### config.mk
export PLATFORM = asap7
export DESIGN_NAME = run_monitor
export DESIGN_NICKNAME = d
export VERILOG_FILES = /design/src/rtl/run_monitor_pkg.sv /design/src/rtl/write_log.sv /design/src/rtl/run_monitor.sv
export SDC_FILE = /design/constraint.sdc
export NUM_CORES = 1
export LEC_CHECK = 0
export BUFFER_PORTS_ARGS = -buffer_cell BUFx2_ASAP7_75t_R
export CAP_MARGIN = 10
export CORE_MARGIN = 1.2
export CORE_UTILIZATION = 46
export CORNER = WC
export DETAILED_ROUTE_END_ITERATION = 8
export PLACE_DENSITY = 0.79
export SYNTH_ARGS = -nofsm -noshare
export SYNTH_HDL_FRONTEND = slang
export SYNTH_SLANG_ARGS = --single-unit
### constraint.sdc
# times in ps, capacitances in fF
create_clock -name clk -period 501 [get_ports clk]
set_input_delay 25.05 -clock clk [delete_from_list [all_inputs] [get_ports clk]]
set_output_delay 25.05 -clock clk [all_outputs]
set_load 5 [all_outputs]
### src/rtl/run_monitor_pkg.sv
// run_monitor_pkg: shared types and default constants for the run monitor.
//   run_state_t   - controller state (HOLD -> RUN -> PASS | FAIL)
//   DEF_PASS_ADR  - default address whose write decides the verdict
//   DEF_PASS_DATA - default data value that means pass
package run_monitor_pkg;

  typedef enum logic [1:0] {
    ST_HOLD,
    ST_RUN,
    ST_PASS,
    ST_FAIL
  } run_state_t;

  localparam int unsigned DEF_PASS_ADR  = 84;
  localparam int unsigned DEF_PASS_DATA = 7;

endpackage

### src/rtl/write_log.sv
// write_log: circular buffer of the most recent processor writes.
//   clk, reset          - clock and synchronous active-high clear
//   wr_en               - store (wr_adr, wr_data) at the write pointer
//   rd_idx              - newest-relative read index (0 = newest)
//   rd_adr, rd_data     - combinational read of the selected entry
// DEPTH must be a power of two so the pointer wraps by plain overflow.
module write_log #(
  parameter int unsigned DATA_W = 32,
  parameter int unsigned DEPTH  = 8
) (
  input  logic                     clk,
  input  logic                     reset,
  input  logic                     wr_en,
  input  logic [DATA_W-1:0]        wr_adr,
  input  logic [DATA_W-1:0]        wr_data,
  input  logic [$clog2(DEPTH)-1:0] rd_idx,
  output logic [DATA_W-1:0]        rd_adr,
  output logic [DATA_W-1:0]        rd_data
);

  localparam int unsigned IDX_W = $clog2(DEPTH);

  logic [DATA_W-1:0] adr_mem  [DEPTH];
  logic [DATA_W-1:0] data_mem [DEPTH];
  logic [IDX_W-1:0]  wr_ptr;
  logic [IDX_W-1:0]  rd_ptr;

  // NOTE: the storage is cleared on reset on purpose: entries never written
  // since reset must read 0, so this cannot be a plain reset-less RAM.
  always_ff @(posedge clk) begin
    if (reset) begin
      wr_ptr <= '0;
      for (int i = 0; i < int'(DEPTH); i++) begin
        adr_mem[i]  <= '0;
        data_mem[i] <= '0;
      end
    end else if (wr_en) begin
      adr_mem[wr_ptr]  <= wr_adr;
      data_mem[wr_ptr] <= wr_data;
      wr_ptr           <= wr_ptr + 1'b1;
    end
  end

  // wr_ptr points at the next free slot, so the newest entry is one behind.
  assign rd_ptr  = wr_ptr - IDX_W'(1) - rd_idx;
  assign rd_adr  = adr_mem[rd_ptr];
  assign rd_data = data_mem[rd_ptr];

endmodule

### src/rtl/run_monitor.sv
// run_monitor: processor reset sequencer, cycle counter and write monitor
// that declares pass, fail or timeout from the data-memory write port.
//   clk, reset              - clock, synchronous active-high reset
//   cpu_reset               - reset to the processor (high in HOLD/PASS/FAIL)
//   memwrite/dataadr/writedata - observed processor write port
//   done/pass/fail/timeout  - sticky verdict flags
//   cycle_count/write_count - RUN cycles and RUN writes, saturating
//   last_adr/last_data      - most recent RUN write
//   log_idx -> log_adr/log_data - write history read (0 = newest)
// Optional build macro: RUN_MONITOR_LOG_EN builds the write log; without it
// the log ports read 0.
module run_monitor
  import run_monitor_pkg::*;
#(
  parameter int unsigned DATA_W       = 32,
  parameter int unsigned CNT_W        = 16,
  parameter int unsigned RESET_CYCLES = 2,
  parameter int unsigned TIMEOUT      = 1000,
  parameter int unsigned PASS_ADR     = DEF_PASS_ADR,
  parameter int unsigned PASS_DATA    = DEF_PASS_DATA,
  parameter int unsigned LOG_DEPTH    = 8
) (
  input  logic                         clk,
  input  logic                         reset,
  output logic                         cpu_reset,
  input  logic                         memwrite,
  input  logic [DATA_W-1:0]            dataadr,
  input  logic [DATA_W-1:0]            writedata,
  output logic                         done,
  output logic                         pass,
  output logic                         fail,
  output logic                         timeout,
  output logic [CNT_W-1:0]             cycle_count,
  output logic [CNT_W-1:0]             write_count,
  output logic [DATA_W-1:0]            last_adr,
  output logic [DATA_W-1:0]            last_data,
  input  logic [$clog2(LOG_DEPTH)-1:0] log_idx,
  output logic [DATA_W-1:0]            log_adr,
  output logic [DATA_W-1:0]            log_data
);

  // Hold counter must be at least one bit wide even when RESET_CYCLES = 0.
  localparam int unsigned HOLD_W = (RESET_CYCLES > 0) ? $clog2(RESET_CYCLES + 1) : 1;

  run_state_t        state;
  logic [HOLD_W-1:0] hold_cnt;
  logic              run_write;
  logic              decide_write;

  assign run_write    = (state == ST_RUN) && memwrite;
  assign decide_write = run_write && (dataadr == DATA_W'(PASS_ADR));

  // NOTE: every register here is assigned with <= so all updates take the
  // values sampled at the same edge, independent of statement order.
  always_ff @(posedge clk) begin
    if (reset) begin
      state       <= ST_HOLD;
      hold_cnt    <= '0;
      cpu_reset   <= 1'b1;
      done        <= 1'b0;
      pass        <= 1'b0;
      fail        <= 1'b0;
      timeout     <= 1'b0;
      cycle_count <= '0;
      write_count <= '0;
      last_adr    <= '0;
      last_data   <= '0;
    end else begin
      case (state)
        ST_HOLD: begin
          // The edge that sees hold_cnt == RESET_CYCLES is the last HOLD edge,
          // giving 1+RESET_CYCLES edges of cpu_reset after reset falls.
          if (hold_cnt == HOLD_W'(RESET_CYCLES)) begin
            state     <= ST_RUN;
            cpu_reset <= 1'b0;
          end else begin
            hold_cnt <= hold_cnt + 1'b1;
          end
        end

        ST_RUN: begin
          if (run_write) begin
            if (~&write_count) write_count <= write_count + 1'b1;
            last_adr  <= dataadr;
            last_data <= writedata;
          end
          // A deciding write outranks the timeout; cycle_count freezes on
          // the edge that reaches a verdict.
          if (decide_write) begin
            done      <= 1'b1;
            cpu_reset <= 1'b1;
            if (writedata == DATA_W'(PASS_DATA)) begin
              pass  <= 1'b1;
              state <= ST_PASS;
            end else begin
              fail  <= 1'b1;
              state <= ST_FAIL;
            end
          end else if (cycle_count == CNT_W'(TIMEOUT - 1)) begin
            done      <= 1'b1;
            fail      <= 1'b1;
            timeout   <= 1'b1;
            cpu_reset <= 1'b1;
            state     <= ST_FAIL;
          end else if (~&cycle_count) begin
            cycle_count <= cycle_count + 1'b1;
          end
        end

        default: ; // PASS/FAIL are terminal until reset
      endcase
    end
  end

`ifdef RUN_MONITOR_LOG_EN
  write_log #(
    .DATA_W (DATA_W),
    .DEPTH  (LOG_DEPTH)
  ) u_write_log (
    .clk     (clk),
    .reset   (reset),
    .wr_en   (run_write),
    .wr_adr  (dataadr),
    .wr_data (writedata),
    .rd_idx  (log_idx),
    .rd_adr  (log_adr),
    .rd_data (log_data)
  );
`else
  logic unused_log_idx;
  assign unused_log_idx = ^log_idx;
  assign log_adr        = '0;
  assign log_data       = '0;
`endif

endmodule

### asap7_excerpts/config.mk
# From asap7/config.mk (excerpt)
# A value set with ?= is a default, which the design's own settings replace.
export DONT_USE_CELLS          = *x1p*_ASAP7* *xp*_ASAP7*
export DONT_USE_CELLS          += SDF* ICG*
export PLACE_DENSITY ?= 0.60
export MIN_ROUTING_LAYER       ?= M2
export MIN_CLK_ROUTING_LAYER   ?= M4
export MAX_ROUTING_LAYER       ?= M7
### asap7_excerpts/tech.lef
# From asap7/lef/asap7_tech_1x_201209.lef (excerpt)
LAYER M2
  TYPE ROUTING ;
  DIRECTION HORIZONTAL ;
  WIDTH 0.018 ;
  PITCH 0.045 0.036 ;
END M2
LAYER M3
  TYPE ROUTING ;
  DIRECTION VERTICAL ;
  PITCH 0.036 ;
  WIDTH 0.018 ;
END M3
LAYER M4
  TYPE ROUTING ;
  DIRECTION HORIZONTAL ;
  PITCH 0.048 ;
  WIDTH 0.024 ;
END M4
LAYER M5
  TYPE ROUTING ;
  DIRECTION VERTICAL ;
  PITCH 0.048 ;
  WIDTH 0.024 ;
END M5
LAYER M6
  TYPE ROUTING ;
  DIRECTION HORIZONTAL ;
  PITCH 0.064 ;
  WIDTH 0.032 ;
END M6
LAYER M7
  TYPE ROUTING ;
  DIRECTION VERTICAL ;
  PITCH 0.064 ;
  WIDTH 0.032 ;
  TYPE ROUTING ;
  DIRECTION VERTICAL ;
END M7
# From asap7/lef/asap7sc7p5t_28_R_1x_220121a.lef (excerpt)
SITE asap7sc7p5t
  CLASS CORE ;
  SIZE 0.054 BY 0.270 ;
END asap7sc7p5t
### asap7_excerpts/setRC.tcl
# From asap7/setRC.tcl (excerpt)
# Resistance in kohm and capacitance in fF, per um of wire. Final timing uses extracted values instead.
set_layer_rc -layer M2 -resistance 4.62311E-02 -capacitance 1.84542E-01
set_layer_rc -layer M3 -resistance 3.63251E-02 -capacitance 1.53955E-01
set_layer_rc -layer M4 -resistance 2.03083E-02 -capacitance 1.89434E-01
set_layer_rc -layer M5 -resistance 1.93005E-02 -capacitance 1.71593E-01
set_layer_rc -layer M6 -resistance 1.18619E-02 -capacitance 1.76146E-01
set_layer_rc -layer M7 -resistance 1.25311E-02 -capacitance 1.47030E-01
set_wire_rc -signal -resistance 3.23151E-02 -capacitance 1.73323E-01
set_wire_rc -clock -resistance 5.13971E-02 -capacitance 1.44549E-01
### asap7_excerpts/cells.lib
/* Parts of the Liberty data used for synthesis and timing (excerpt, values as in the source). It
   holds, for a selection of cell families, the type with the most total area after synthesis of run
   1. Some cells of the worst setup path after layout of run 1 are included. Some of that path's
   arcs have their delay table, in full. All files have the units and conditions of the first.
   Everything else is left out. */
/* asap7/lib/NLDM/asap7sc7p5t_INVBUF_RVT_SS_nldm_220122.lib.gz */
library (asap7sc7p5t_INVBUF_RVT_SS_nldm_211120) {
  delay_model : table_lookup;
  capacitive_load_unit (1,ff);
  leakage_power_unit : "1pW";
  time_unit : "1ps";
  voltage_unit : "1V";
  input_threshold_pct_fall : 50;
  input_threshold_pct_rise : 50;
  nom_temperature : 100;
  nom_voltage : 0.63;
  output_threshold_pct_fall : 50;
  output_threshold_pct_rise : 50;
  slew_lower_threshold_pct_fall : 10;
  slew_lower_threshold_pct_rise : 10;
  slew_upper_threshold_pct_fall : 90;
  slew_upper_threshold_pct_rise : 90;
  operating_conditions (PVT_0P63V_100C) {
    process : 1;
    temperature : 100;
    voltage : 0.63;
  }
  lu_table_template (delay_template_7x7_x1) {
    variable_1 : input_net_transition;
    variable_2 : total_output_net_capacitance;
  }
  cell (BUFx2_ASAP7_75t_R) {
    area : 0.0729;
    leakage_power () {
      value : 1885.9;
    }
    pin (Y) {
      direction : output;
      function : "A";
    }
    pin (A) {
      direction : input;
      capacitance : 0.5065;
      rise_capacitance : 0.5065;
      fall_capacitance : 0.506375;
    }
  }
  cell (INVx1_ASAP7_75t_R) {
    area : 0.04374;
    leakage_power () {
      value : 707.158;
    }
    pin (Y) {
      direction : output;
      function : "!A";
      timing () {
        related_pin : "A";
        timing_sense : negative_unate;
        timing_type : combinational;
        cell_fall (delay_template_7x7_x1) {
          index_1 ("5, 10, 20, 40, 80, 160, 320");
          index_2 ("0.72, 1.44, 2.88, 5.76, 11.52, 23.04, 46.08");
          values ( \
            "8.10077, 11.6397, 18.61, 32.5206, 60.4052, 116.053, 227.272", \
            "10.0385, 13.475, 20.5114, 34.4091, 62.2385, 117.783, 229.035", \
            "13.3213, 17.2632, 24.2587, 38.2193, 66.037, 121.527, 232.688", \
            "17.9629, 23.5335, 31.9242, 45.8725, 73.6283, 129.002, 240.03", \
            "24.2246, 32.2549, 44.0278, 61.344, 89.3587, 144.255, 254.776", \
            "32.7812, 43.8698, 60.0924, 84.6722, 119.795, 176.055, 286.655", \
            "43.8774, 59.4999, 82.2933, 116.631, 166.354, 236.966, 349.355" \
          );
        }
      }
    }
    pin (A) {
      direction : input;
      capacitance : 0.578766;
      rise_capacitance : 0.578766;
      fall_capacitance : 0.578112;
    }
  }
}
/* asap7/lib/NLDM/asap7sc7p5t_OA_RVT_SS_nldm_211120.lib.gz */
library (asap7sc7p5t_OA_RVT_SS_nldm_211120) {
  cell (OA211x2_ASAP7_75t_R) {
    area : 0.11664;
    leakage_power () {
      value : 2244.72;
    }
    pin (Y) {
      direction : output;
      function : "(A1 * B * C) + (A2 * B * C)";
    }
    pin (A1) {
      direction : input;
      capacitance : 0.452518;
      rise_capacitance : 0.450054;
      fall_capacitance : 0.452518;
    }
    pin (A2) {
      direction : input;
      capacitance : 0.481403;
      rise_capacitance : 0.481403;
      fall_capacitance : 0.480953;
    }
    pin (B) {
      direction : input;
      capacitance : 0.364942;
      rise_capacitance : 0.364942;
      fall_capacitance : 0.359935;
    }
    pin (C) {
      direction : input;
      capacitance : 0.375156;
      rise_capacitance : 0.375156;
      fall_capacitance : 0.368269;
    }
  }
}
/* asap7/lib/NLDM/asap7sc7p5t_SEQ_RVT_SS_nldm_220123.lib */
library (asap7sc7p5t_SEQ_RVT_SS_nldm_220123) {
  cell (DFFHQNx1_ASAP7_75t_R) {
    area : 0.2916;
    leakage_power () {
      value : 3148.24;
    }
    pin (QN) {
      direction : output;
      function : "IQN";
    }
    pin (CLK) {
      direction : input;
      capacitance : 0.446638;
      rise_capacitance : 0.446567;
      fall_capacitance : 0.446638;
    }
    pin (D) {
      direction : input;
      capacitance : 0.524726;
      rise_capacitance : 0.524726;
      fall_capacitance : 0.518657;
    }
    ff (IQN,IQNN) {
      clocked_on : "CLK";
      next_state : "!D";
    }
  }
}
/* asap7/lib/NLDM/asap7sc7p5t_SIMPLE_RVT_SS_nldm_211120.lib.gz */
library (asap7sc7p5t_SIMPLE_RVT_SS_nldm_211120) {
  lu_table_template (delay_template_7x7_x1) {
    variable_1 : input_net_transition;
    variable_2 : total_output_net_capacitance;
  }
  cell (NAND2x1_ASAP7_75t_R) {
    area : 0.08748;
    leakage_power () {
      value : 1019.9;
    }
    pin (Y) {
      direction : output;
      function : "(!A) + (!B)";
    }
    pin (A) {
      direction : input;
      capacitance : 0.924899;
      rise_capacitance : 0.924899;
      fall_capacitance : 0.89242;
    }
    pin (B) {
      direction : input;
      capacitance : 0.924444;
      rise_capacitance : 0.924352;
      fall_capacitance : 0.924444;
    }
  }
  cell (OR3x2_ASAP7_75t_R) {
    area : 0.10206;
    pin (Y) {
      direction : output;
      function : "(A) + (B) + (C)";
      timing () {
        related_pin : "C";
        timing_sense : positive_unate;
        timing_type : combinational;
        cell_rise (delay_template_7x7_x1) {
          index_1 ("5, 10, 20, 40, 80, 160, 320");
          index_2 ("1.44, 2.88, 5.76, 11.52, 23.04, 46.08, 92.16");
          values ( \
            "23.2836, 28.5539, 38.179, 56.8727, 93.8949, 167.757, 315.317", \
            "25.0373, 30.2509, 39.8945, 58.6036, 95.6604, 169.52, 317.091", \
            "28.8027, 33.9953, 43.6296, 62.3555, 99.4145, 173.28, 320.857", \
            "35.7237, 40.8909, 50.5149, 69.2507, 106.324, 180.211, 327.797", \
            "45.6803, 51.0223, 60.7352, 79.4262, 116.511, 190.396, 337.997", \
            "59.4615, 65.0903, 74.6134, 93.571, 130.603, 204.598, 352.089", \
            "77.6029, 83.8754, 94.0496, 112.696, 149.959, 224.207, 371.98" \
          );
        }
      }
    }
    pin (A) {
      direction : input;
      capacitance : 0.54974;
      rise_capacitance : 0.54974;
      fall_capacitance : 0.548778;
    }
    pin (B) {
      direction : input;
      capacitance : 0.50876;
      rise_capacitance : 0.501622;
      fall_capacitance : 0.50876;
    }
    pin (C) {
      direction : input;
      capacitance : 0.538296;
      rise_capacitance : 0.529822;
      fall_capacitance : 0.538296;
    }
  }
}
# --- Word level (Yosys, flattened, before mapping) ---
# Cells that the tools add are included.
op_classes:
  add_sub_neg: 3
  n_mul: 0
  div: 0
  order_cmp: 0
  eq_ne: 8
  shifts: 0
  mux: 11
  bitwise: 5
  reduce_logical: 16
ops:
  columns: ["operator", "count"]
  rows:
  - ["16-bit by 1-bit adder with 16-bit output, second input constant", 2]
  - ["32-bit by 3-bit == test with 1-bit output, second input constant", 1]
  - ["32-bit by 7-bit == test with 1-bit output, second input constant", 1]
  - ["16-bit AND reduction", 2]
  - ["16-bit by 10-bit == test with 1-bit output, second input constant", 1]
  - ["3-bit AND reduction", 5]
  - ["1-bit 2-to-1 mux", 6]
  - ["2-bit 2-to-1 mux", 3]
  - ["2-bit AND reduction", 3]
  - ["1-bit inverter", 5]
  - ["2-bit inequality test, second input constant", 2]
  - ["2-bit one-hot mux with 2 select lines", 1]
  - ["4-bit AND reduction", 1]
  - ["2-bit nonzero test", 2]
  - ["3-bit by 2-bit inequality test with 1-bit output, second input constant", 1]
  - ["2-bit by 1-bit adder with 2-bit output, second input constant", 1]
  - ["2-bit by 1-bit == test with 1-bit output, second input constant", 1]
  - ["2-bit == test, second input constant", 1]
  - ["1-bit logical AND", 2]
  - ["2-bit zero test", 1]
  - ["1-bit one-hot mux with 2 select lines", 1]
word_totals:
  reg_bits: 105
  latchBits: 0
  ram_bits: 0
  mem_bits_ro: 0
  input_bits: 70
  output_inout_bits: 165
  memories: 0

# --- Logic depth before layout (Yosys ltp) ---
# Gate-level depths: netlist of run 1.
logic_depth:
  depth_word: 5
  mapped_depth: 9
  depth_no_buf: 6

# --- Least setup slack after synthesis of run 1 ---
# OpenSTA, ideal clock, no wires.
synth_timing:
  path_type: "register -> register"
  startpoint: "reg cycle_count[4]"
  endpoint: "reg cycle_count[12]"
  setup_ps: 26.9
  arrival_ps: 469.0
  path_slack_ps: 5.2
  stages_incl_launch_ff: 9
  path_buffers: 2
  period_less_slack_ps: 495.8
  path_cell_list: "DFFHQNx1 > INVx1 > OR5x1 > OR5x2 > AND3x2 > BUFx6f > NAND2x2 > OA211x2 > BUFx6f"
synth_via:
  elab_chain_cells: 3
  word_cells_on_any_way: 6
  cone_classes: "add/sub: 1; eq/ne: 1; bitwise: 2; reduce/logical: 2"
synth_lines:
  columns: ["element", "line", "text"]
  rows:
  - ["start, declared", "run_monitor.sv:33", "output logic [CNT_W-1:0] cycle_count,"]
  - ["start signal, assigned", "run_monitor.sv:106", "cycle_count <= cycle_count + 1'b1;"]
  - ["branches (longest 3 deep; another with 16-bit by 1-bit adder with 16-bit output)", null, null]
# Several ways; the timed one is not identified.
# A chain may end at the register's enable or synchronous reset.

# --- Worst setup path after layout of run 1 ---
layout_timing:
  startpoint: "reg cycle_count[4]"
  endpoint: "reg cycle_count[6]"
# The elaborated chain is that of the path after synthesis.

# --- The excerpt's cells in the synthesized netlist of run 1 ---
synth_cells_by_type:
  columns: ["cell_type", "count", "total_area_um2"]
  rows:
  - ["DFFHQNx1", 105, 30.618]
  - ["BUFx2", 157, 11.445]
  - ["OA211x2", 70, 8.165]
  - ["NAND2x1", 79, 6.911]
  - ["INVx1", 114, 4.986]
  - ["OR3x2", 1, 0.102]
  - ["other types (25)", 155, 16.082]
  - ["total", 681, 78.309]

# --- Cell delays on the worst setup path of the routed design of run 1 ---
# With extracted wires. A load is pins plus wire; the timer also models wire resistance, so a delay can differ from the table's value at that load.
layout_launch:
  path_type: "register -> register"
  launch_clock_arrival_ps: 96.1
layout_path_arcs:
  columns: ["cell_type", "arc", "edge_in_out", "input_wire_delay_ps", "in_slew_ps", "fanout", "output_load_fF", "arc_delay_ps", "t_out_ps"]
  rows:
  - ["DFFHQNx1", "CLK to QN", "rise to rise", 0.0, 45.7, 4, 2.89, 102.8, 198.9]
  - ["INVx1", "A to Y", "rise to fall", 0.3, 59.5, 3, 1.78, 30.1, 229.2]
  - ["OR5x1", "C to Y", "fall to fall", 0.1, 32.7, 1, 0.53, 70.4, 299.7]
  - ["OR5x2", "B to Y", "fall to fall", 0.0, 23.5, 5, 5.40, 101.6, 401.4]
  - ["NAND3x2", "B to Y", "fall to rise", 0.5, 55.9, 12, 9.00, 60.7, 462.6]
  - ["OR3x2", "C to Y", "rise to rise", 1.2, 90.5, 2, 1.53, 47.8, 511.6]
  - ["AND3x2", "B to Y", "rise to rise", 0.1, 19.0, 1, 0.56, 40.0, 551.7]
layout_path_end:
  arrival_ps: 551.8
  t_required_ps: 582.5
  path_slack_ps: 30.7

==> results.toml, run 1 <==
[placement]
io_buffer_count = 167
post-place-ws_ps = 25.08
dp_hpwl_mm = 1.275
postPlaceCellArea_um2 = 85.15
gp_congestion = 0.5553

[sta]
final_hold_slack_ps = 7.405
slew_violations = 0
min_period_ps = 470.3
hold_viol_final = 0
setup_total_negative_slack_ps = 0
relSlewSlack_pct = 31.64
clock-skew-final_ps = 7.062
grt_setup_unrepaired = "no"
report.final.setup_viol = 0
final_min_period_over_clock_period_pct = 93.86
final_critical_path_setup_slack_ps = 30.74
achievable-frequency_mhz = 2126
worstMarginPinSlew_ps = 218.8

[pwr]
power.switching_fraction_pct = 34.57
vdd_drop_max_mv = 2.287
seq_power_share_pct = 44.8
p_per_area_mw_per_mm2 = 5930
cellInternalPower_uw = 372.6
comb_power_share_pct = 35.2
static-leakage-power_uw = 1.284
clkPwrFrac_pct = 20.0
switching_power_uw = 197.5

[final_layout]
layout.cells.most_common = "BUFx2_ASAP7_75t_R"
antennaDiodeCount = 0
most_frequent_cells_in_the_layout = "BUFx2_ASAP7_75t_R, INVx1_ASAP7_75t_R, DFFHQNx1_ASAP7_75t_R"
finish.net_count = 974
layout.area.seq_um2 = 30.62
postLayoutCellArea_um2 = 96.34
multi_input_area_um2 = 30.25
area_growth_pct = 23.03
final_layout_size_suffix_gt1_share_pct = 47.74
num-fill-cells = 838

[setup_path]
worst-path-stages = 6
timing.critical_path.fanout_max = 12
worst_path_max_delay_cell = "DFFHQNx1_ASAP7_75t_R"
worst-endpoint-arrival_ps = 552
timing.critical_path.buf_inv = 1
timing.critical_path.max_delay_family = "simple AND/OR/NAND/NOR gates"
critical_setup_path_class = "flop to flop"
capturing_element_type_of_the_critical_path = "flop"
startpoint_type = "flop"
cp_required_ps = 583
crit_chain = "INVx1 -> OR5x1 -> OR5x2 -> NAND3x2 -> OR3x2 -> AND3x2"
worst-r2r-cell-count = 6
worst_path_largest_cell_delay_ps = 103

[logic_synthesis]
synthesis.area_um2 = 78.31
syn_avg_cell_area_um2 = 0.1150
synthDistinctLibCells = 31
yosys_register_bits = 105
proportion_of_synthesized_chip_area_in_sequential_cells_pct = 39.10
post_synth_inst_count = 681
synthesis.yosys.warnings = 1

[die]
core_area_um2 = 164.5
io_pins = 235
die_wd_um = 15.45
die_area_um2 = 238.6
fp-row-count = 47
fp.dieH_um = 15.45
initial_core_util_pct = 47.62

[outcome]
outcome = "finished clean"

[detailed_routing]
detail_route.drc_violations = 0
drt-wirelength-per-cell_um = 1.844
drt.antenna.violating_nets = 0
drtIter0Drc = 177
drt_first_pass_iters = 4
viasPerCell = 6.237
num_vias = 6256
postRouteWirelength_mm = 1.850

[global_route]
grt_max_degree = 51
grt-ovfl-total = 0
first_pass_grt_wire_length_mm = 2.811
globalRouteTotalUtil_pct = 8.968
grt_pass1_vias = 5923

[clock_network]
cts_tree = "built"
cts_num_sinks = 105
total_cts_buffers = 9
cts-root-to-sink-buffers = 2
clk_latency_ps = 97
clk_pin_slew_worst_paths_ps = 46
clk_root_buffer_cell = "BUFx4_ASAP7_75t_R"
post_cts.repair.setup_buffers = 0
htreeDepth = 3

[min_path]
min_path_cells = 3
hold_path.class = "input pin to flop"

[flow_run]
maxCapViolCount = 0
[synthesized netlist by cell type]
cell	number	share of area, %
AO21x1_ASAP7_75t_R	11	1.2
AND3x1_ASAP7_75t_R	18	2.0
DFFHQNx1_ASAP7_75t_R	105	39
OR3x2_ASAP7_75t_R	1	0.13
OR5x1_ASAP7_75t_R	15	2.2
TIELOx1_ASAP7_75t_R	1	0.056
OA21x2_ASAP7_75t_R	6	0.78
OR5x2_ASAP7_75t_R	1	0.17
BUFx6f_ASAP7_75t_R	3	0.56
AND4x1_ASAP7_75t_R	2	0.26
AOI21x1_ASAP7_75t_R	12	1.8
BUFx3_ASAP7_75t_R	6	0.67
OR3x1_ASAP7_75t_R	12	1.3
AO221x1_ASAP7_75t_R	1	0.19
OR4x1_ASAP7_75t_R	29	3.8
INVx1_ASAP7_75t_R	114	6.4
AO32x1_ASAP7_75t_R	1	0.15
NAND2x2_ASAP7_75t_R	1	0.19
AND3x2_ASAP7_75t_R	3	0.39
OAI21x1_ASAP7_75t_R	7	1.0
AND4x2_ASAP7_75t_R	1	0.15
XNOR2x2_ASAP7_75t_R	4	0.82
NOR2x1_ASAP7_75t_R	4	0.45
NOR3x1_ASAP7_75t_R	1	0.20
OA211x2_ASAP7_75t_R	70	10
AND2x2_ASAP7_75t_R	5	0.56
OR2x2_ASAP7_75t_R	9	1.0
NAND2x1_ASAP7_75t_R	79	8.8
NAND3x2_ASAP7_75t_R	1	0.37
BUFx2_ASAP7_75t_R	157	15
AND5x1_ASAP7_75t_R	1	0.15
[cell type report]
type                            count  share of cell area, %
Clock buffer                       13                  1.680
Tap cell                           94                  2.845
Multi-Input combinational cell    295                  31.40
Clock inverter                      3                 0.2573
Inverter                          114                  5.206
Sequential cell                   105                  31.78
Timing Repair Buffer              315                  23.93
Tie cell                           64                  2.906
[repair_timing]
item                                   4_1_cts  5_1_grt
resized for setup                            0        0
hold buffers                               115       13
endpoints found under the hold margin       65       13
[metal layers]
layer | track usage (%) | wire length, µm
M7 | 0 | 0
M6 | 0 | 0
M5 | 5.103 | 151
M4 | 3.004 | 189
M3 | 17.07 | 844
M2 | 18.85 | 665
[worst register-to-register path: cells and delay by family (launching register included)]
family	cells	stage delay [ps]
DFF	1	103
and+or+nand+nor	5	323
buffers and inverters	1	30
[path summary, 6_finish.rpt]
check	startpoint	to	slack [ps]
worst max-delay path	cycle_count[4]$_SDFFE_PP0P_	cycle_count[6]$_SDFFE_PP0P_	31
worst min-delay path	reset	write_count[15]$_SDFFE_PP0P_	7
worst max register to register	cycle_count[4]$_SDFFE_PP0P_	cycle_count[6]$_SDFFE_PP0P_	31
worst min register to register	done$_SDFFE_PP0P_	done$_SDFFE_PP0P_	78
[sequential cells by signal, indices dropped and copies added, names as in the netlist]
name         flops
timeout          1
write_count     16
fail             1
hold_cnt         2
last_adr        32
last_data       32
state            2
cycle_count     16
done             1
pass             1
cpu_reset        1
[power groups by stage]
stage	Sequential [µW]	Clock [µW]	Combinational (µW)
2_1_floorplan	264	0	173
3_5_place_dp	265	0	186
3_3_place_gp	265	0	185
4_1_cts	256	115	198
6_report	256	114	201
5_1_grt	257	121	210
[kinds of logic after synthesis]
logic type / synth area share, %
buf+inv: 22.21
other cells: 0.05586
simple gates: 22.21
xor+xnor: 0.8192
compound gates: 15.60
flops: 39.10
[metrics by stage]
step | power (µW) | cells | util (%)
detailed placement | 450.3 | 859 | 51.77
global placement | 449.5 | 859 | 51.77
global route | 588.7 | 1003 | 58.58
finish | 571.3 | 1003 | 58.58
CTS | 569.2 | 990 | 58.01
floorplan | 436.8 | 744 | -
(Power assumes the default switching activity.)
==> run 2, diff against run 1 <==
--- a/config.mk
+++ b/config.mk
@@ -7,11 +7,13 @@
 export LEC_CHECK = 0
 export BUFFER_PORTS_ARGS = -buffer_cell BUFx2_ASAP7_75t_R
 export CAP_MARGIN = 10
+export CELL_PAD_IN_SITES_DETAIL_PLACEMENT = 1
+export CELL_PAD_IN_SITES_GLOBAL_PLACEMENT = 1
 export CORE_MARGIN = 1.2
-export CORE_UTILIZATION = 46
+export CORE_UTILIZATION = 34
 export CORNER = WC
 export DETAILED_ROUTE_END_ITERATION = 8
-export PLACE_DENSITY = 0.79
+export PLACE_DENSITY_LB_ADDON = 0.1
 export SYNTH_ARGS = -nofsm -noshare
 export SYNTH_HDL_FRONTEND = slang
 export SYNTH_SLANG_ARGS = --single-unit
==> run 2 against run 1 <==
Final cell count grew 1.8%. Clock-buffer cell count is the same. Fmax shrank 0.32%. Highest routed layer unchanged. Combinational power is essentially flat. Clock power is essentially flat. Critical endpoint unchanged.
==> results.toml, run 2 (same netlist as run 1, synthesis figures left out) <==
[setup_path]
capturing_element_type_of_the_critical_path = "flop"
worst_path_max_delay_cell = "DFFHQNx1_ASAP7_75t_R"
critical_path.endpoint = "cycle_count[6]$_SDFFE_PP0P_"
r2r-start = "cycle_count[7]$_SDFFE_PP0P_"
worst_r2r_endpoint = "cycle_count[6]$_SDFFE_PP0P_"
timing.reg2reg.setup_slack_ps = 29
worst-endpoint-arrival_ps = 547
worst_setup_path_startpoint = "cycle_count[7]$_SDFFE_PP0P_"
worst-r2r-cell-count = 6
cp_required_ps = 577
crit_chain = "OR4x1 -> OR5x1 -> OA21x2 -> NAND3x2 -> OR3x2 -> AND3x2"
worst_path_largest_cell_delay_ps = 100
timing.critical_path.fanout_max = 12
startpoint_type = "flop"
critical_setup_path_class = "flop to flop"

[sta]
grt_setup_unrepaired = "no"
min_period_ps = 471.8
clock-skew-final_ps = 7.839
final_hold_slack_ps = 2.077
hold_viol_final = 0
achievable-frequency_mhz = 2120
slew_violations = 0
worstMarginPinSlew_ps = 186.1
report.final.setup_viol = 0
relSlewSlack_pct = 41.84
final_min_period_over_clock_period_pct = 94.17
setup_total_negative_slack_ps = 0

[final_layout]
most_frequent_cells_in_the_layout = "BUFx2_ASAP7_75t_R, INVx1_ASAP7_75t_R, DFFHQNx1_ASAP7_75t_R"
largestRegisters = "last_adr (32), last_data (32)"
antennaDiodeCount = 0
num-fill-cells = 1600
finish.net_count = 977
area_growth_pct = 23.83
layout.cells.most_common = "BUFx2_ASAP7_75t_R"
final_layout_size_suffix_gt1_share_pct = 47.86

[placement]
gp_congestion = 0.5181
io_buffer_count = 167
dp_hpwl_mm = 1.487

[clock_network]
clk_root_buffer_cell = "BUFx4_ASAP7_75t_R"
cts_num_sinks = 105
cts_tree = "built"
post_cts.resized_instances = 0
total_cts_buffers = 9
cts-root-to-sink-buffers = 2
clk_latency_ps = 98
htreeDepth = 3
post_cts.repair.setup_buffers = 0
clk_pin_slew_worst_paths_ps = 48

[detailed_routing]
num_vias = 6237
drt_first_pass_iters = 3
drt-wirelength-per-cell_um = 2.021
viasPerCell = 6.109
drt.antenna.violating_nets = 0
drtIter0Drc = 132
detail_route.drc_violations = 0
postRouteWirelength_mm = 2.063

[global_route]
first_pass_grt_wire_length_mm = 3.113
grt_max_degree = 52
grt-ovfl-total = 0
globalRouteTotalUtil_pct = 7.816
grt_pass1_vias = 6239

[die]
io_pins = 235
core_area_um2 = 224.5
fp.dieH_um = 17.58
initial_core_util_pct = 34.88
die_wd_um = 17.58
fp-row-count = 55
die_area_um2 = 308.9

[min_path]
hold_path.class = "input pin to flop"

[pwr]
vdd_drop_max_mv = 1.618
static-leakage-power_uw = 1.288
p_per_area_mw_per_mm2 = 5879

[outcome]
outcome = "finished clean"

[flow_run]
maxCapViolCount = 0
[run 2: cell types whose count changed in the layout (fill, tap and decap cells not counted)]
| cell | before | now |
|---|---|---|
| BUFx10_ASAP7_75t_R | 0 | 2 |
| BUFx2_ASAP7_75t_R | 315 | 316 |
| BUFx24_ASAP7_75t_R | 1 | 0 |
| BUFx3_ASAP7_75t_R | 1 | 0 |
| BUFx4f_ASAP7_75t_R | 1 | 2 |
| BUFx5_ASAP7_75t_R | 0 | 1 |
| INVx3_ASAP7_75t_R | 3 | 1 |
| INVx6_ASAP7_75t_R | 0 | 1 |
[run 2: worst min-delay path by stage]
stage	from	endpoint	cells past startpoint
after floorplan	reset	cycle_count[0]$_SDFFE_PP0P_	2
after global placement	timeout$_SDFFE_PP0P_	timeout$_SDFFE_PP0P_	1
after detailed placement	timeout$_SDFFE_PP0P_	timeout$_SDFFE_PP0P_	1
after CTS	reset	write_count[8]$_SDFFE_PP0P_	3
after global routing	reset	write_count[9]$_SDFFE_PP0P_	3
final	reset	write_count[8]$_SDFFE_PP0P_	3
[run 2: power by group]
| part | internal, µW | switching [µW] |
|---|---|---|
| clock | 46.5 | 66.2 |
| combinational | 83.8 | 116 |
| sequential | 239 | 17.3 |
[run 2: cell type report]
type / count / area (µm²) / share of cell area, %
repair buffers: 318 / 23.30 / 24.03
well taps: 110 / 3.208 / 3.308
multi-input cells: 295 / 30.25 / 31.20
inverters: 114 / 5.016 / 5.172
tie cells: 64 / 2.799 / 2.887
clock inverters: 2 / 0.2187 / 0.2255
flip-flops and latches: 105 / 30.62 / 31.57
clock buffers: 13 / 1.560 / 1.609
[run 2: worst max-delay path: cells and delay by family (launching register included)]
kind	cells	cell delay, ps
flip-flops	1	100
AO/OA/AOI/OAI	1	49
AND/OR/NAND/NOR	5	298
[run 2: per-layer routing]
metal | GRT usage [%] | wire, µm | part of all wire (%)
M7 | 0 | 0 | 0
M6 | 0 | 0 | 0
M5 | 3.036 | 125 | 6.1
M4 | 2.814 | 172 | 8.3
M3 | 15.23 | 947 | 46
M2 | 17.21 | 817 | 40
[run 2: per-stage QoR]
step           total power, µW  std cells  area, µm²  setup WS, ps  utilization, %
6_report                 570.1       1021      96.97         29.22           43.19
4_1_cts                  571.8       1009      96.10         23.96           42.80
3_3_place_gp             451.3        878      85.86         21.60           38.24
5_1_grt                  590.8       1021      96.97         9.086           43.19
3_5_place_dp             452.8        878      85.86         17.46           38.24
2_1_floorplan            436.8        744      81.06         5.156               -
[run 2: what timing repair did]
item	in CTS	in global routing
hold endpoints to repair	65	12
setup endpoints to repair	0	0
hold buffers	116	12
==> run 3, diff against run 2 <==
--- a/config.mk
+++ b/config.mk
@@ -5,13 +5,15 @@
 export SDC_FILE = /design/constraint.sdc
 export NUM_CORES = 1
 export LEC_CHECK = 0
+export ABC_AREA = 1
 export BUFFER_PORTS_ARGS = -buffer_cell BUFx2_ASAP7_75t_R
 export CAP_MARGIN = 10
 export CELL_PAD_IN_SITES_DETAIL_PLACEMENT = 1
 export CELL_PAD_IN_SITES_GLOBAL_PLACEMENT = 1
 export CORE_MARGIN = 1.2
-export CORE_UTILIZATION = 34
+export CORE_UTILIZATION = 35
 export CORNER = WC
+export CTS_CLUSTER_SIZE = 28
 export DETAILED_ROUTE_END_ITERATION = 8
 export PLACE_DENSITY_LB_ADDON = 0.1
 export SYNTH_ARGS = -nofsm -noshare
==> run 3 against run 2 <==
Wire length up 4.4%. Clock power up 12%. Sequential cell count unchanged. Final cell count up 5.5%. Synthesized cell count up 3.8%. Die area up 3.7%. Worst setup slack better by 4.5 ps. Register-to-register slack better by 5 ps. Total power up 11%. Critical path depth up 3.
==> results.toml, run 3 <==
[final_layout]
most_frequent_cells_in_the_layout = "BUFx2_ASAP7_75t_R, OA21x2_ASAP7_75t_R, INVx1_ASAP7_75t_R"
largestRegisters = "last_adr (32), last_data (32)"
finish.net_count = 1030
finish.cell_count_without_fillers = 1077
layout.cells.most_common = "BUFx2_ASAP7_75t_R"
area_growth_pct = 25.54
final_layout_size_suffix_gt1_share_pct = 49.22
antennaDiodeCount = 0

[logic_synthesis]
synth.top_cell.area_share_pct = 36.43
synth-compound-area-share_pct = 25.28
synthesis.yosys.warnings = 1
yosysMostFrequentCell = "OA21x2_ASAP7_75t_R"
synthesis.area_um2 = 84.04
post_synth_inst_count = 707
most_used_flip_flop_cell_after_synthesis = "DFFHQNx1_ASAP7_75t_R"
synthDistinctLibCells = 27
syn_avg_cell_area_um2 = 0.1189
synth_largest_area_cell = "DFFHQNx1_ASAP7_75t_R"
post_synth_main_area_contributors = "DFFHQNx1_ASAP7_75t_R, OA21x2_ASAP7_75t_R, BUFx2_ASAP7_75t_R"
synth.cells.most_frequent = "OA21x2_ASAP7_75t_R, INVx1_ASAP7_75t_R, DFFHQNx1_ASAP7_75t_R"
post_synth_xor_area_fraction_pct = 3.244
synth_simple_gate_area_share_pct = 19.81
yosys_register_bits = 105
proportion_of_synthesized_chip_area_in_sequential_cells_pct = 36.43
synth_comb_area_leader = "compound AO/OA/AOI/OAI gates"
synth_async_sr_flop_share_pct = 0
synthAdderAreaFrac_pct = 0

[die]
io_pins = 235
fp.dieH_um = 17.90
die_wd_um = 17.90
initial_core_util_pct = 35.99
die_area_um2 = 320.2
fp-row-count = 56
core_area_um2 = 233.5

[placement]
dp_hpwl_mm = 1.595
dp_cell_count = 967
io_buffer_count = 167
gp_congestion = 0.5120

[detailed_routing]
postRouteWirelength_mm = 2.153
num_vias = 6527
drt-wirelength-per-cell_um = 1.999
drt_first_pass_iters = 3
drtIter0Drc = 74
drt.antenna.violating_nets = 0
detail_route.drc_violations = 0
m4_wirelength_um = 154
wl_m2_um = 858
route.m3.wl_mm = 1.016
viasPerCell = 6.060

[clock_network]
cts-root-to-sink-buffers = 2
post_cts.repair.setup_buffers = 0
post_cts.resized_instances = 0
clk_root_buffer_cell = "BUFx4_ASAP7_75t_R"
cts_tree = "built"
total_cts_buffers = 9
cts_num_sinks = 105
clk_pin_slew_worst_paths_ps = 50
clk_latency_ps = 100
htreeDepth = 3

[setup_path]
cp_required_ps = 579
worst-endpoint-arrival_ps = 545
timing.critical_path.fanout_max = 13
capturing_element_type_of_the_critical_path = "flop"
critical_setup_path_class = "flop to flop"
worst-r2r-cell-count = 9
startpoint_type = "flop"

[sta]
slew_violations = 0
report.final.setup_viol = 0
worstMarginPinSlew_ps = 200.4
achievable-frequency_mhz = 2140
grt_setup_unrepaired = "no"
min_period_ps = 467.2
hold_viol_final = 0
relSlewSlack_pct = 37.37
setup_total_negative_slack_ps = 0
final_hold_slack_ps = 6.056
final_min_period_over_clock_period_pct = 93.26
clock-skew-final_ps = 8.313

[global_route]
globalRouteTotalUtil_pct = 7.801
grt_max_degree = 57
grt_pass1_vias = 6369
grt-ovfl-total = 0
first_pass_grt_wire_length_mm = 3.245

[pwr]
clkPwrFrac_pct = 20.0
cellInternalPower_uw = 395.8
p_per_area_mw_per_mm2 = 6018
comb_power_share_pct = 38.7
power.switching_fraction_pct = 37.44
switching_power_uw = 237.7
seq_power_share_pct = 41.3
static-leakage-power_uw = 1.368
vdd_drop_max_mv = 1.764

[outcome]
outcome = "finished clean"

[flow_run]
maxCapViolCount = 0

[min_path]
min_path_cells = 4
hold_path.class = "input pin to flop"
-- run 3: area by class of cell --
type	instances	area [µm²]
Inverter	127	5.788
Tie cell	64	2.799
Timing Repair Buffer	273	20.05
Clock buffer	12	1.677
Sequential cell	105	30.62
Fill cell	1697	128.0
Tap cell	112	3.266
Clock inverter	4	0.6853
Multi-Input combinational cell	380	40.62
-- run 3: power by group through the flow --
stage          logic, µW  clock network [µW]  registers, µW
6_report             246                 127            262
5_1_grt              259                 135            264
4_1_cts              245                 130            262
3_5_place_dp         237                   0            272
3_3_place_gp         235                   0            272
2_1_floorplan        194                   0            271
-- run 3: per-layer routing --
layer	GRT usage (%)	part of all wire (%)	up-vias
M1	-	-	2601
M6	0	0	2
M5	2.801	5.7	2
M3	15.76	47	360
M4	2.451	7.2	144
M7	0	0	-
M2	16.99	40	3418
-- run 3: kinds of logic after synthesis --
group,count (synthesis)
buffers and inverters,221
DFF,105
and+or+nand+nor,162
AOI/OAI and AO/OA,201
other,1
xor gates and xnor gates,17
-- run 3: worst max-delay path: stages, from the launching register on --
cell and delay (ps):
DFFHQNx1_ASAP7_75t_R 111, NOR2x1_ASAP7_75t_R 38, NAND2x1_ASAP7_75t_R 32, NOR2x2_ASAP7_75t_R 31, NAND2x1_ASAP7_75t_R 30, NOR2x1_ASAP7_75t_R 30
NAND2x1_ASAP7_75t_R 25, OAI21x1_ASAP7_75t_R 69, OA21x2_ASAP7_75t_R 59, NOR2x1_ASAP7_75t_R 16
-- run 3: worst paths after layout --
kind	start	end	slack (ps)
hold reg to reg	write_count[12]$_SDFFE_PP0P_	write_count[12]$_SDFFE_PP0P_	78
setup / recovery	write_count[3]$_SDFFE_PP0P_	write_count[6]$_SDFFE_PP0P_	34
setup reg to reg	write_count[3]$_SDFFE_PP0P_	write_count[6]$_SDFFE_PP0P_	34
hold / removal	dataadr[31]	last_adr[31]$_SDFFE_PP0P_	6
-- run 3: through the flow --
| step | cell area, µm² | utilization [%] | worst slack (ps) | total power [µW] |
|---|---|---|---|---|
| after floorplan | 86.79 | - | 61.60 | 464.7 |
| after global placement | 96.29 | 41.23 | 49.68 | 507.0 |
| after detailed placement | 96.29 | 41.23 | 41.98 | 509.0 |
| after CTS | 103.5 | 44.34 | 31.95 | 637.4 |
| after global routing | 105.5 | 45.18 | 12.65 | 657.9 |
| final | 105.5 | 45.18 | 33.76 | 634.9 |
-- run 3: repair_timing --
action,4_1_cts,5_1_grt
hold buffers,67,27
endpoints found under the hold margin,66,27
endpoints found under the setup margin,0,0
